===== src/rtl/stg1fq.sv =====
// rtl/stg1fq.sv - fetch-to-decode instruction queue (circular FIFO)
//
// Purpose: buffers fetched {pc, instr} pairs between fetch and decode.
// Ports:
//   iw_clk, iw_rst       clock, asynchronous active-high reset
//   iw_valid/iw_pc/iw_instr/ow_ready   push side (from fetch)
//   iw_flush             redirect: drop queued and incoming entries
//   ow_valid/ow_pc/ow_instr/iw_ready   pop side (to decode)
//   ow_count             occupied entries
//   ow_drop              sticky: a push was presented while full

`ifndef HBIT_ADDR
`define HBIT_ADDR 31
`endif
`ifndef HBIT_DATA
`define HBIT_DATA 31
`endif

module stg1fq #(
  parameter int P_DEPTH = 4,
  parameter int P_CBIT  = 2
) (
  input  logic                  iw_clk,
  input  logic                  iw_rst,
  input  logic                  iw_valid,
  input  logic [`HBIT_ADDR:0]   iw_pc,
  input  logic [`HBIT_DATA:0]   iw_instr,
  output logic                  ow_ready,
  input  logic                  iw_flush,
  output logic                  ow_valid,
  output logic [`HBIT_ADDR:0]   ow_pc,
  output logic [`HBIT_DATA:0]   ow_instr,
  input  logic                  iw_ready,
  output logic [P_CBIT:0]       ow_count,
  output logic                  ow_drop
);

  localparam int AW = `HBIT_ADDR + 1;
  localparam int DW = `HBIT_DATA + 1;
  localparam logic [P_CBIT:0] FULL_CNT = (P_CBIT+1)'(P_DEPTH);

  logic [AW+DW-1:0]  mem [P_DEPTH];
  logic [P_CBIT-1:0] wr_ptr;
  logic [P_CBIT-1:0] rd_ptr;
  logic [P_CBIT:0]   count;
  logic              drop;
  logic              push;
  logic              pop;

  // Handshake flags come from registered count only, so ready never
  // depends combinationally on the decode side.
  assign ow_ready = (count != FULL_CNT);
  assign ow_valid = (count != '0);
  assign ow_count = count;
  assign ow_drop  = drop;

  assign push = iw_valid & ow_ready & ~iw_flush;
  assign pop  = ow_valid & iw_ready & ~iw_flush;

  // Pointers are log2(P_DEPTH) wide, so natural overflow is the modulo wrap.
  always_ff @(posedge iw_clk or posedge iw_rst) begin
    if (iw_rst) begin
      wr_ptr <= '0;
      rd_ptr <= '0;
      count  <= '0;
      drop   <= 1'b0;
    end else begin
      if (iw_valid && !ow_ready && !iw_flush)
        drop <= 1'b1;
      if (iw_flush) begin
        wr_ptr <= '0;
        rd_ptr <= '0;
        count  <= '0;
      end else begin
        if (push)
          wr_ptr <= wr_ptr + P_CBIT'(1);
        if (pop)
          rd_ptr <= rd_ptr + P_CBIT'(1);
        if (push && !pop)
          count <= count + (P_CBIT+1)'(1);
        else if (pop && !push)
          count <= count - (P_CBIT+1)'(1);
      end
    end
  end

  // Storage is not reset; only valid entries are ever observed.
  always_ff @(posedge iw_clk) begin
    if (push)
      mem[wr_ptr] <= {iw_pc, iw_instr};
  end

  always_comb begin
    ow_pc    = '0;
    ow_instr = '0;
    if (ow_valid) begin
      ow_pc    = mem[rd_ptr][AW+DW-1:DW];
      ow_instr = mem[rd_ptr][DW-1:0];
    end
  end

endmodule


===== config.mk =====
export PLATFORM = ihp-sg13g2
export DESIGN_NAME = stg1fq
export DESIGN_NICKNAME = d
export VERILOG_FILES = /design/src/rtl/stg1fq.sv
export SDC_FILE = /design/constraint.sdc
export NUM_CORES = 1
export LEC_CHECK = 0
export BUFFER_PORTS_ARGS = -buffer_cell sg13g2_buf_2
export CAP_MARGIN = 10
export CORE_MARGIN = 20
export CORE_UTILIZATION = 50
export CTS_CLUSTER_SIZE = 4
export DETAILED_ROUTE_END_ITERATION = 6
export PLACE_DENSITY = 0.81
export SKIP_CTS_REPAIR_TIMING = 1
export SLEW_MARGIN = 20
export SYNTH_ARGS = -nofsm -noshare
export SYNTH_HDL_FRONTEND = slang
export SYNTH_SLANG_ARGS = --single-unit

===== constraint.sdc =====
create_clock -name iw_clk -period 1.9 [get_ports iw_clk]
set_input_delay 0 -clock iw_clk [delete_from_list [all_inputs] [get_ports iw_clk]]
set_output_delay 0 -clock iw_clk [all_outputs]
set_load 0.005 [all_outputs]

# Word level (Yosys, flattened, before mapping)
# Memories as Yosys holds them, arrays and structs flattened.
# Index checks and enable logic that the tools add are counted.
[word_totals]
ff_bits = 8
ram_bits = 256
in_bits = 69
output_inout_bits = 70
elab_cells = 38
memories = 1
[op_classes]
add_sub_neg = 4
eq_ne = 1
muxes = 11
bitwise = 5
reduce_logical = 12
[mem_list]
columns = ["name", "words", "word_bits", "read_ports", "rd_clocked_by_memory_dff", "write_ports", "line", "source"]
rows = [
  ["mem", 4, 64, 1, 0, 1, "42", "logic [AW+DW-1:0] mem [P_DEPTH];"],
]
[op_table]
columns = ["cell", "count"]
rows = [
  ["2-to-1 mux 32 bit", 2],
  ["2-to-1 mux 3 bit", 3],
  ["2-to-1 mux 2 bit", 4],
  ["nonzero test 3 bit", 2],
  ["adder 2 x 1 -> 2 bit, second input constant", 2],
  ["AND 1 bit", 4],
  ["logical AND 1 bit", 4],
  ["zero test 1 bit", 4],
  ["nonzero test 2 bit", 2],
  ["adder 3 x 1 -> 3 bit, second input constant", 1],
  ["!= test 3 bit, second input constant", 1],
  ["subtractor 3 x 1 -> 3 bit, second input constant", 1],
  ["2-to-1 mux 1 bit", 2],
  ["NOT 1 bit", 1],
]

# Longest topological paths before layout
# Gate-level depths: netlist of the first run.
[depth]
depth_word = 8
mapped_depth = 8
mapped_depth_nobuf = 4

# Least setup slack after synthesis of the first run
# Ideal clock, no wire load.
[synth_timing]
path_kind = "flip-flop to flip-flop"
startpoint = "register count[1], in the netlist ow_count[1]"
endpoint = "memory mem[2][10] (netlist bit)"
setup_ns = 0.122
t_arrival_ns = 0.950
t_required_ns = 1.778
slack_ns = 0.828
path_stages_with_launch = 8
n_path_buf = 3
synth_period_minus_slack_ns = 1.072
cell_sequence = "dfrbpq_1 buf_16 nor2_2 a21oi_2 and3_2 buf_8 buf_8 mux2_1"
[synth_via]
elab_chain_len = 5
[synth_lines]
columns = ["item", "line", "source"]
rows = [
  ["from (decl)", "45", "logic [P_CBIT:0] count;"],
  ["from (signal assigned)", "80", "count <= count + (P_CBIT+1)'(1);"],
  ["from (signal assigned)", "82", "count <= count - (P_CBIT+1)'(1);"],
  ["!= test 3 bit", "52", "assign ow_ready = (count != FULL_CNT);"],
  ["AND 1 bit (2 in series)", "57", "assign push = iw_valid & ow_ready & ~iw_flush;"],
  ["2-to-1 mux 1 bit", "89", "if (push)"],
  ["2-to-1 mux 1 bit (implied by the code)", "90", "mem[wr_ptr] <= {iw_pc, iw_instr};"],
  ["to (decl)", "42", ""],
]
# Every way passes these cells.

# Worst setup path in the final report of the first run
[layout_timing]
startpoint = "register rd_ptr[0]"
endpoint = "output port ow_instr[21]"
[layout_via]
elab_chain_len = 2
[layout_lines]
columns = ["item", "line", "source"]
rows = [
  ["from (decl)", "44", "logic [P_CBIT-1:0] rd_ptr;"],
  ["from (signal assigned)", "78", "rd_ptr <= rd_ptr + P_CBIT'(1);"],
  ["memory (4 x 64 bit)", "--", ""],
  ["2-to-1 mux 32 bit", "96", "if (ow_valid) begin"],
  ["to (decl)", "32", "output logic [`HBIT_DATA:0] ow_instr,"],
]
# Every way passes these cells.

==> flow_metrics.py, run 1 <==
metrics = {
    "setup_path": {
        "r2r_end": "mem[0][61]",
        "rr_worst_depth": 6,
        "startpoint": "rd_ptr[0]",
        "cp-start-kind": "register",
        "required_ns": 1.90,
        "cp_max_fo": 8,
        "rr_startpoint": "ow_count[2]",
        "end_kind": "output pin",
        "critPathKind": "register to output pin",
        "arrival_ns": 1.74,
        "reg2reg_slack_ns": 0.41,
        "crit_path_end": "ow_instr[21]",
    },
    "drt": {
        "finalWirelength_mm": 41.0,
        "first_iter_violations": 194,
        "routed_via_density": 5.47,
        "wl_per_cell_um": 30.6,
        "antenna_left": 0,
        "via_count": 7340,
        "dr.pass1.iters": 4,
        "drc": 0,
    },
    "floorplanning": {
        "die_w_um": 252,
        "taps": 0,
        "start_util": 0.510,
        "core_area_um2": 43900,
        "rows": 55,
        "ios": 139,
        "chipHeight_um": 252,
        "dieArea_um2": 63300,
    },
    "yosys": {
        "syn_avg_cell_area_um2": 29.7,
        "synth_top_area_cell": "dfrbpq_1",
        "netlist_area_um2": 22400,
        "yosysUniqueCellTypes": 31,
        "seq_area_frac_synth": 0.578,
        "synth.area.top_cells": "dfrbpq_1 58%, mux2_1 21%, mux4_1 11%",
        "synth_top_area_frac": 0.578,
        "yosysWarnings": 1,
        "ys_ff_latch": 264,
        "synth_cells": 755,
    },
    "placed_design": {
        "place.gp.congestion": 0.506,
        "io_buffer_count": 138,
        "dp_hpwl_mm": 27.9,
    },
    "timing": {
        "fin_crit_sh": 0.916,
        "slew_headroom": 0.831,
        "min_period_ns": 1.74,
        "finalSetupViolations": 0,
        "hold_viol": 0,
        "finalMaxSlewViolations": 0,
        "tightest_slew_ns": 0.425,
        "drv_fanout": 1,
        "fin_skew_ns": 0.00611,
        "max_freq_ghz": 0.575,
    },
    "power_and_ir_drop": {
        "power_mw": 21.9,
        "powerDensity_nw_per_um2": 720,
        "ir_drop_v": 0.00763,
        "leakage_nw": 1160,
    },
    "clock_tree": {
        "cts_tree": "built",
        "clockBufferDepth": 3,
        "clockRootBuffer": "buf_8",
        "h-tree-depth": 4,
        "clk_latency_ns": 0.39,
        "numClockSinks": 264,
        "clk_pin_slew_ns": 0.02,
        "cts_buffers": 83,
    },
    "cells_and_area": {
        "nNetsFinal": 1398,
        "insertedDiodeCount": 0,
        "areaGrowthSynthToFinish_pct": 36.0,
        "drive_gt1_frac": 0.198,
        "final_util": 0.693,
    },
    "global_route": {
        "grt_first_pass_wirelength_mm": 60.6,
        "grtUsageTotal": 0.0838,
        "antenna_found_initial": 0,
        "grt_overflow": 0,
        "grt_pass1_vias": 8102,
        "grt_start_max_net_pins": 17,
    },
    "run_status": {
        "status": "finished with violations",
        "violations": "fanout limit",
    },
    "job": {
        "drv_cap": 0,
    },
    "worst_hold_path": {
        "hold_class": "input port to asynchronous set/reset pin",
    },
}
==> placed cells by master, fill, tap and decap left out, types with 2 or more instances in the layout <==
cell type,n
nand2_1,2
and2_1,65
mux4_1,64
buf_8,6
nand2b_1,5
dfrbpq_1,264
buf_1,59
a21oi_1,3
nand3_1,3
xor2_1,2
nor2_1,9
buf_16,96
mux2_1,257
or3_1,3
dlygate4sd3_1,68
buf_2,154
nor2b_1,4
inv_1,3
buf_4,6
tiehi,256
==> registers in the layout, indices dropped and copies added, names as in the netlist <==
name / flops
mem: 256
ow_count: 3
rd_ptr: 2
wr_ptr: 2
ow_drop: 1
==> power breakdown <==
group / internal [mW] / switching (mW)
Combinational: 1.39 / 0.673
Clock: 7.34 / 2.43
Sequential: 9.53 / 0.553
Total: 18.3 / 3.66
==> stage by stage <==
step,std cells,setup TNS [ns],worst slack [ns],hold WS [ns],area [um2]
CTS,1273,0,0.139,-0.241,29300
global placement,1176,0,0.547,0.168,25000
floorplan,1010,0,0.828,0.129,24200
detailed placement,1176,0,0.449,0.170,25000
finish,1341,0,0.160,0.0166,30400
global route,1341,-0.00986,-0.00700,0.0142,30400
==> worst min path at each step <==
| stage | endpoint | cells after the start | start |
|---|---|---|---|
| 2_1_floorplan | mem[2][10] | 1 | iw_instr[10] |
| 3_3_place_gp | wr_ptr[0] | 2 | iw_flush |
| 3_5_place_dp | wr_ptr[0] | 2 | iw_flush |
| 4_1_cts | wr_ptr[0] | 2 | iw_flush |
| 5_1_grt | rd_ptr[0] | 2 | iw_rst |
| 6_report | wr_ptr[0] | 2 | iw_rst |
==> Yosys cell counts (all sizes together) <==
master	instances
dfrbpq	264
mux2	257
and2	65
mux4	64
buf	58
nor2	10
nand2b	5
a21oi	4
inv	4
nor2b	4
nand3	3
or3	3
and3	2
nand2	2
xor2	2
a221oi	1
and4	1
nand3b	1
nor3	1
nor4	1
o21ai	1
tiehi	1
xnor2	1
==> kinds of logic (layout without fill, tap and decap cells) <==
logic type      after synthesis  in the layout  share of synthesized area
mux                         321            321                      0.317
flops                       264            264                      0.578
simple gates                 98             98                     0.0402
buf+inv                      62            393                     0.0597
compound gates                6              6                    0.00292
xor+xnor                      3              3                    0.00195
other cells                   1            256                   0.000324
==> cell type report <==
cell class	count	area, um2
fill	1738	13500
multi-input combinational	428	8110
sequential	264	12900
clock buffer	97	4380
timing repair buffer	292	3140
tie	256	1860
inverter	4	23.6
==> metal layers <==
metal   track usage  vias to the layer above  wire, um
Metal5            0                        -         0
Metal2        0.211                     3335     23200
Metal1            -                     3963         -
Metal3        0.132                       42     17500
Metal4            0                        0       332
==> worst max-delay path, stage by stage (launching register included) <==
cell and delay (ns):
dfrbpq_1 0.33, buf_1 0.26, buf_2 0.27, mux4_1 0.32, and2_1 0.10, buf_2 0.07
Note: power is estimated with default switching activity, not from simulation.
==> run 2: changes to the inputs <==
- REMOVE_ABC_BUFFERS: not set -> 1
- SETUP_SLACK_MARGIN: not set -> 0.02
==> flow_metrics.py, run 2 (synthesis results as in run 1) <==
metrics = {
    "timing": {
        "slew_headroom": 0.847,
        "tightest_slew_ns": 0.383,
        "finalSetupViolations": 0,
        "max_freq_ghz": 0.613,
        "rsz0062_at_grt": "no",
        "min_period_ns": 1.63,
        "finalMaxSlewViolations": 0,
        "fin_crit_sh": 0.858,
        "hold_viol": 0,
        "setup_ws_ns": 0.270,
        "drv_fanout": 1,
        "fin_skew_ns": 0.00614,
    },
    "clock_tree": {
        "clockRootBuffer": "buf_8",
        "numClockSinks": 264,
        "clk_latency_ns": 0.39,
        "clockBufferDepth": 3,
        "h-tree-depth": 4,
        "cts_buffers": 83,
        "cts_tree": "built",
        "clk_pin_slew_ns": 0.02,
    },
    "cells_and_area": {
        "nNetsFinal": 1402,
        "areaGrowthSynthToFinish_pct": 36.1,
        "drive_gt1_frac": 0.197,
        "insertedDiodeCount": 0,
        "final_common_cell": "dfrbpq_1",
        "largest_register_ff_count": 256,
        "final_cells": 1345,
        "final_cell_area_um2": 30500,
        "most-common-layout-cells": "264 x dfrbpq_1, 257 x mux2_1, 256 x tiehi, 155 x buf_2, 96 x buf_16",
        "largest_register": "mem",
    },
    "drt": {
        "dr_wl_metal4_um": 562,
        "dr.pass1.iters": 4,
        "drc": 0,
        "drt-metal2-wl_mm": 23.7,
        "via_count": 7483,
        "dr_wl_metal3_mm": 17.1,
        "finalWirelength_mm": 41.3,
        "antenna_left": 0,
        "routed_via_density": 5.56,
        "wl_per_cell_um": 30.7,
        "first_iter_violations": 306,
    },
    "placed_design": {
        "pre_cts_ws_ns": 0.455,
        "dp_hpwl_mm": 28.9,
        "io_buffer_count": 138,
        "dpl-instance-area_um2": 25000,
        "dp_cells": 1179,
        "place.gp.congestion": 0.505,
    },
    "floorplanning": {
        "dieArea_um2": 63300,
        "start_util": 0.510,
        "die_w_um": 252,
        "ios": 139,
        "core_area_um2": 43900,
        "taps": 0,
        "chipHeight_um": 252,
        "rows": 55,
    },
    "global_route": {
        "grt_overflow": 0,
        "grtUsageTotal": 0.0849,
        "grt_first_pass_wirelength_mm": 61.2,
        "grt_pass1_vias": 8149,
        "antenna_found_initial": 0,
        "grt_start_max_net_pins": 17,
    },
    "setup_path": {
        "slowest_delay_ns": 0.38,
        "crit_slowest_cell": "buf_1",
        "cp-start-kind": "register",
        "arrival_ns": 1.63,
        "crit_chain": "buf_1 -> mux4_1 -> and2_1 -> buf_2",
        "cp_max_fo": 7,
        "end_kind": "output pin",
        "required_ns": 1.90,
        "critPathKind": "register to output pin",
    },
    "power_and_ir_drop": {
        "leakage_nw": 1150,
        "ir_drop_v": 0.00862,
        "powerDensity_nw_per_um2": 721,
    },
    "run_status": {
        "violations": "fanout limit",
        "status": "finished with violations",
    },
    "worst_hold_path": {
        "hold_class": "input port to register",
    },
    "job": {
        "drv_cap": 0,
    },
}
[run 2: routing by layer]
metal / GRT usage / share of wire / up-vias
Metal1: - / - / 3959
Metal2: 0.218 / 0.57 / 3450
Metal3: 0.130 / 0.41 / 74
Metal4: 0 / 0.014 / 0
Metal5: 0 / 0 / -
[run 2: cell type report]
class	instances	area, um2
Clock buffer	97	4380
Fill cell	1732	13400
Inverter	4	23.6
Multi-Input combinational cell	428	8110
Sequential cell	264	12900
Tie cell	256	1860
Timing Repair Buffer	296	3160
[run 2: report_power, final]
| part | internal, mW | switching [mW] |
|---|---|---|
| sequential | 9.53 | 0.560 |
| clock | 7.34 | 2.46 |
| combinational | 1.40 | 0.681 |
| total | 18.3 | 3.70 |
[run 2: path summary, 6_finish.rpt]
kind | from | to | slack, ns | cells after the start
max | rd_ptr[0] | ow_pc[10] | 0.27 | 4
min | iw_flush | ow_count[2] | 0.14 | 3
max reg2reg | ow_count[0] | mem[1][53] | 0.43 | 6
min reg2reg | ow_drop | ow_drop | 0.28 | 1
max in group asynchronous | iw_rst | ow_count[0] | 1.49 | 3
min in group asynchronous | iw_rst | wr_ptr[0] | 0.39 | 3
[run 2: per-stage QoR]
| step | power [mW] | utilization | TNS (ns) | hold WS [ns] |
|---|---|---|---|---|
| final | 22.0 | 0.694 | 0 | 0.138 |
| after global routing | 22.6 | 0.694 | 0 | 0.123 |
| after CTS | 21.9 | 0.668 | 0 | -0.270 |
| after detailed placement | 12.1 | 0.568 | 0 | 0.144 |
| after global placement | 12.0 | 0.568 | 0 | 0.152 |
| after floorplan | 11.5 | - | -182.45 | 0.0527 |
[run 2: critical path: cells and delay by family (launching register included)]
family,cells,cell delay (ns)
multiplexers,1,0.36
AND/OR/NAND/NOR,1,0.10
flip-flops,1,0.32
buffers and inverters,2,0.46
==> run 3: changes to the inputs <==
- CELL_PAD_IN_SITES_DETAIL_PLACEMENT: not set -> 1
- CELL_PAD_IN_SITES_GLOBAL_PLACEMENT: not set -> 1
- PLACE_DENSITY: 0.81 -> not set
- PLACE_DENSITY_LB_ADDON: not set -> 0.3
==> flow_metrics.py, run 3 (synthesis results as in run 1) <==
metrics = {
    "global_route": {
        "grt_overflow": 0,
        "grtUsageTotal": 0.0931,
        "grt_first_pass_wirelength_mm": 66.6,
        "grt_pass1_vias": 8482,
        "grt_start_max_net_pins": 17,
        "antenna_found_initial": 0,
    },
    "power_and_ir_drop": {
        "ir_drop_v": 0.00755,
        "powerDensity_nw_per_um2": 728,
        "leakage_nw": 1020,
    },
    "drt": {
        "via_count": 7632,
        "wl_per_cell_um": 35.0,
        "antenna_left": 0,
        "finalWirelength_mm": 46.9,
        "drc": 0,
        "routed_via_density": 5.70,
        "dr.pass1.iters": 4,
        "first_iter_violations": 384,
    },
    "cells_and_area": {
        "areaGrowthSynthToFinish_pct": 35.5,
        "multi_input_area_um2": 8110,
        "most-common-layout-cells": "264 x dfrbpq_1, 257 x mux2_1, 256 x tiehi, 161 x buf_2, 96 x buf_16",
        "final_common_cell": "dfrbpq_1",
        "largest_register_ff_count": 256,
        "regArea_um2": 12900,
        "final_util": 0.691,
        "nNetsFinal": 1395,
        "drive_gt1_frac": 0.198,
        "insertedDiodeCount": 0,
        "largest_register": "mem",
        "fillCellCount": 2216,
    },
    "floorplanning": {
        "chipHeight_um": 252,
        "die_w_um": 252,
        "ios": 139,
        "start_util": 0.510,
        "dieArea_um2": 63300,
        "core_area_um2": 43900,
        "taps": 0,
        "rows": 55,
    },
    "worst_hold_path": {
        "hold_class": "input port to asynchronous set/reset pin",
    },
    "setup_path": {
        "crit_slowest_cell": "dfrbpq_1",
        "arrival_ns": 1.73,
        "crit_chain": "buf_2 -> buf_2 -> mux4_1 -> and2_1 -> buf_2",
        "crit_buf_inv": 3,
        "cp_max_fo": 8,
        "cp-start-kind": "register",
        "end_kind": "output pin",
        "cpMostUsedCell": "buf_2",
        "critPathTopFamily": "buffers and inverters",
        "slowest_delay_ns": 0.36,
        "critPathKind": "register to output pin",
        "reg2reg_slack_ns": 0.47,
        "required_ns": 1.90,
    },
    "placed_design": {
        "pre_cts_ws_ns": 0.442,
        "place.gp.congestion": 0.497,
        "dp_hpwl_mm": 30.1,
        "io_buffer_count": 138,
    },
    "clock_tree": {
        "clk_pin_slew_ns": 0.02,
        "cts_buffers": 83,
        "clk_latency_ns": 0.39,
        "clockRootBuffer": "buf_8",
        "numClockSinks": 264,
        "clockBufferDepth": 3,
        "cts_tree": "built",
        "h-tree-depth": 4,
    },
    "timing": {
        "finalMaxSlewViolations": 0,
        "fin_skew_ns": 0.00744,
        "tightest_slew_ns": 0.335,
        "rsz0062_at_grt": "no",
        "setup_ws_ns": 0.174,
        "drv_fanout": 1,
        "min_period_ns": 1.73,
        "max_freq_ghz": 0.579,
        "slew_headroom": 0.867,
        "finalSetupViolations": 0,
        "fin_crit_sh": 0.908,
        "hold_viol": 0,
    },
    "job": {
        "drv_cap": 0,
    },
    "run_status": {
        "violations": "fanout limit",
        "status": "finished with violations",
    },
}
[run 3: cell count changes in the layout (fill, tap and decap cells not counted)]
| cell | change |
|---|---|
| buf_4 | -2 |
| dlygate4sd3_1 | -1 |
| buf_2 | +6 |
| buf_8 | -4 |
| buf_1 | -6 |
[run 3: cell type report]
| cell class | instances | share of cell area |
|---|---|---|
| Clock buffer | 97 | 0.144 |
| Sequential cell | 264 | 0.426 |
| Multi-Input combinational cell | 428 | 0.267 |
| Tie cell | 256 | 0.0612 |
| Inverter | 4 | 0.000778 |
| Timing Repair Buffer | 289 | 0.0999 |
[run 3: worst paths after layout]
path	startpoint	to	cells after the start
worst max-delay path	rd_ptr[0]	ow_instr[10]	5
worst min-delay path	iw_rst	ow_drop	2
worst max register to register	ow_count[0]	mem[2][9]	6
worst min register to register	ow_drop	ow_drop	1
max in group asynchronous	iw_rst	wr_ptr[1]	2
min in group iw_clk	iw_flush	rd_ptr[1]	3
[run 3: power breakdown]
| part | switching, mW | internal, mW |
|---|---|---|
| logic | 0.738 | 1.39 |
| clock network | 2.50 | 7.34 |
| registers | 0.588 | 9.53 |
| total | 3.82 | 18.3 |
[run 3: through the flow]
stage / std cells / area, um2 / setup TNS, ns / hold slack, ns / total power [mW]
finish: 1338 / 30300 / 0 / 0.0749 / 22.1
global route: 1338 / 30300 / 0 / 0.0419 / 22.7
CTS: 1270 / 29200 / -0.0520 / -0.239 / 22.0
detailed placement: 1173 / 24800 / 0 / 0.176 / 12.1
global placement: 1173 / 24800 / 0 / 0.170 / 12.0
floorplan: 952 / 22900 / -182.45 / 0.0527 / 11.5
[run 3: routing by layer]
metal   vias up  wire length, um  GRT usage
Metal3      114            18500      0.138
Metal1     3940                -          -
Metal4        0             1140    0.00104
Metal5        -                0          0
Metal2     3578            27300      0.244
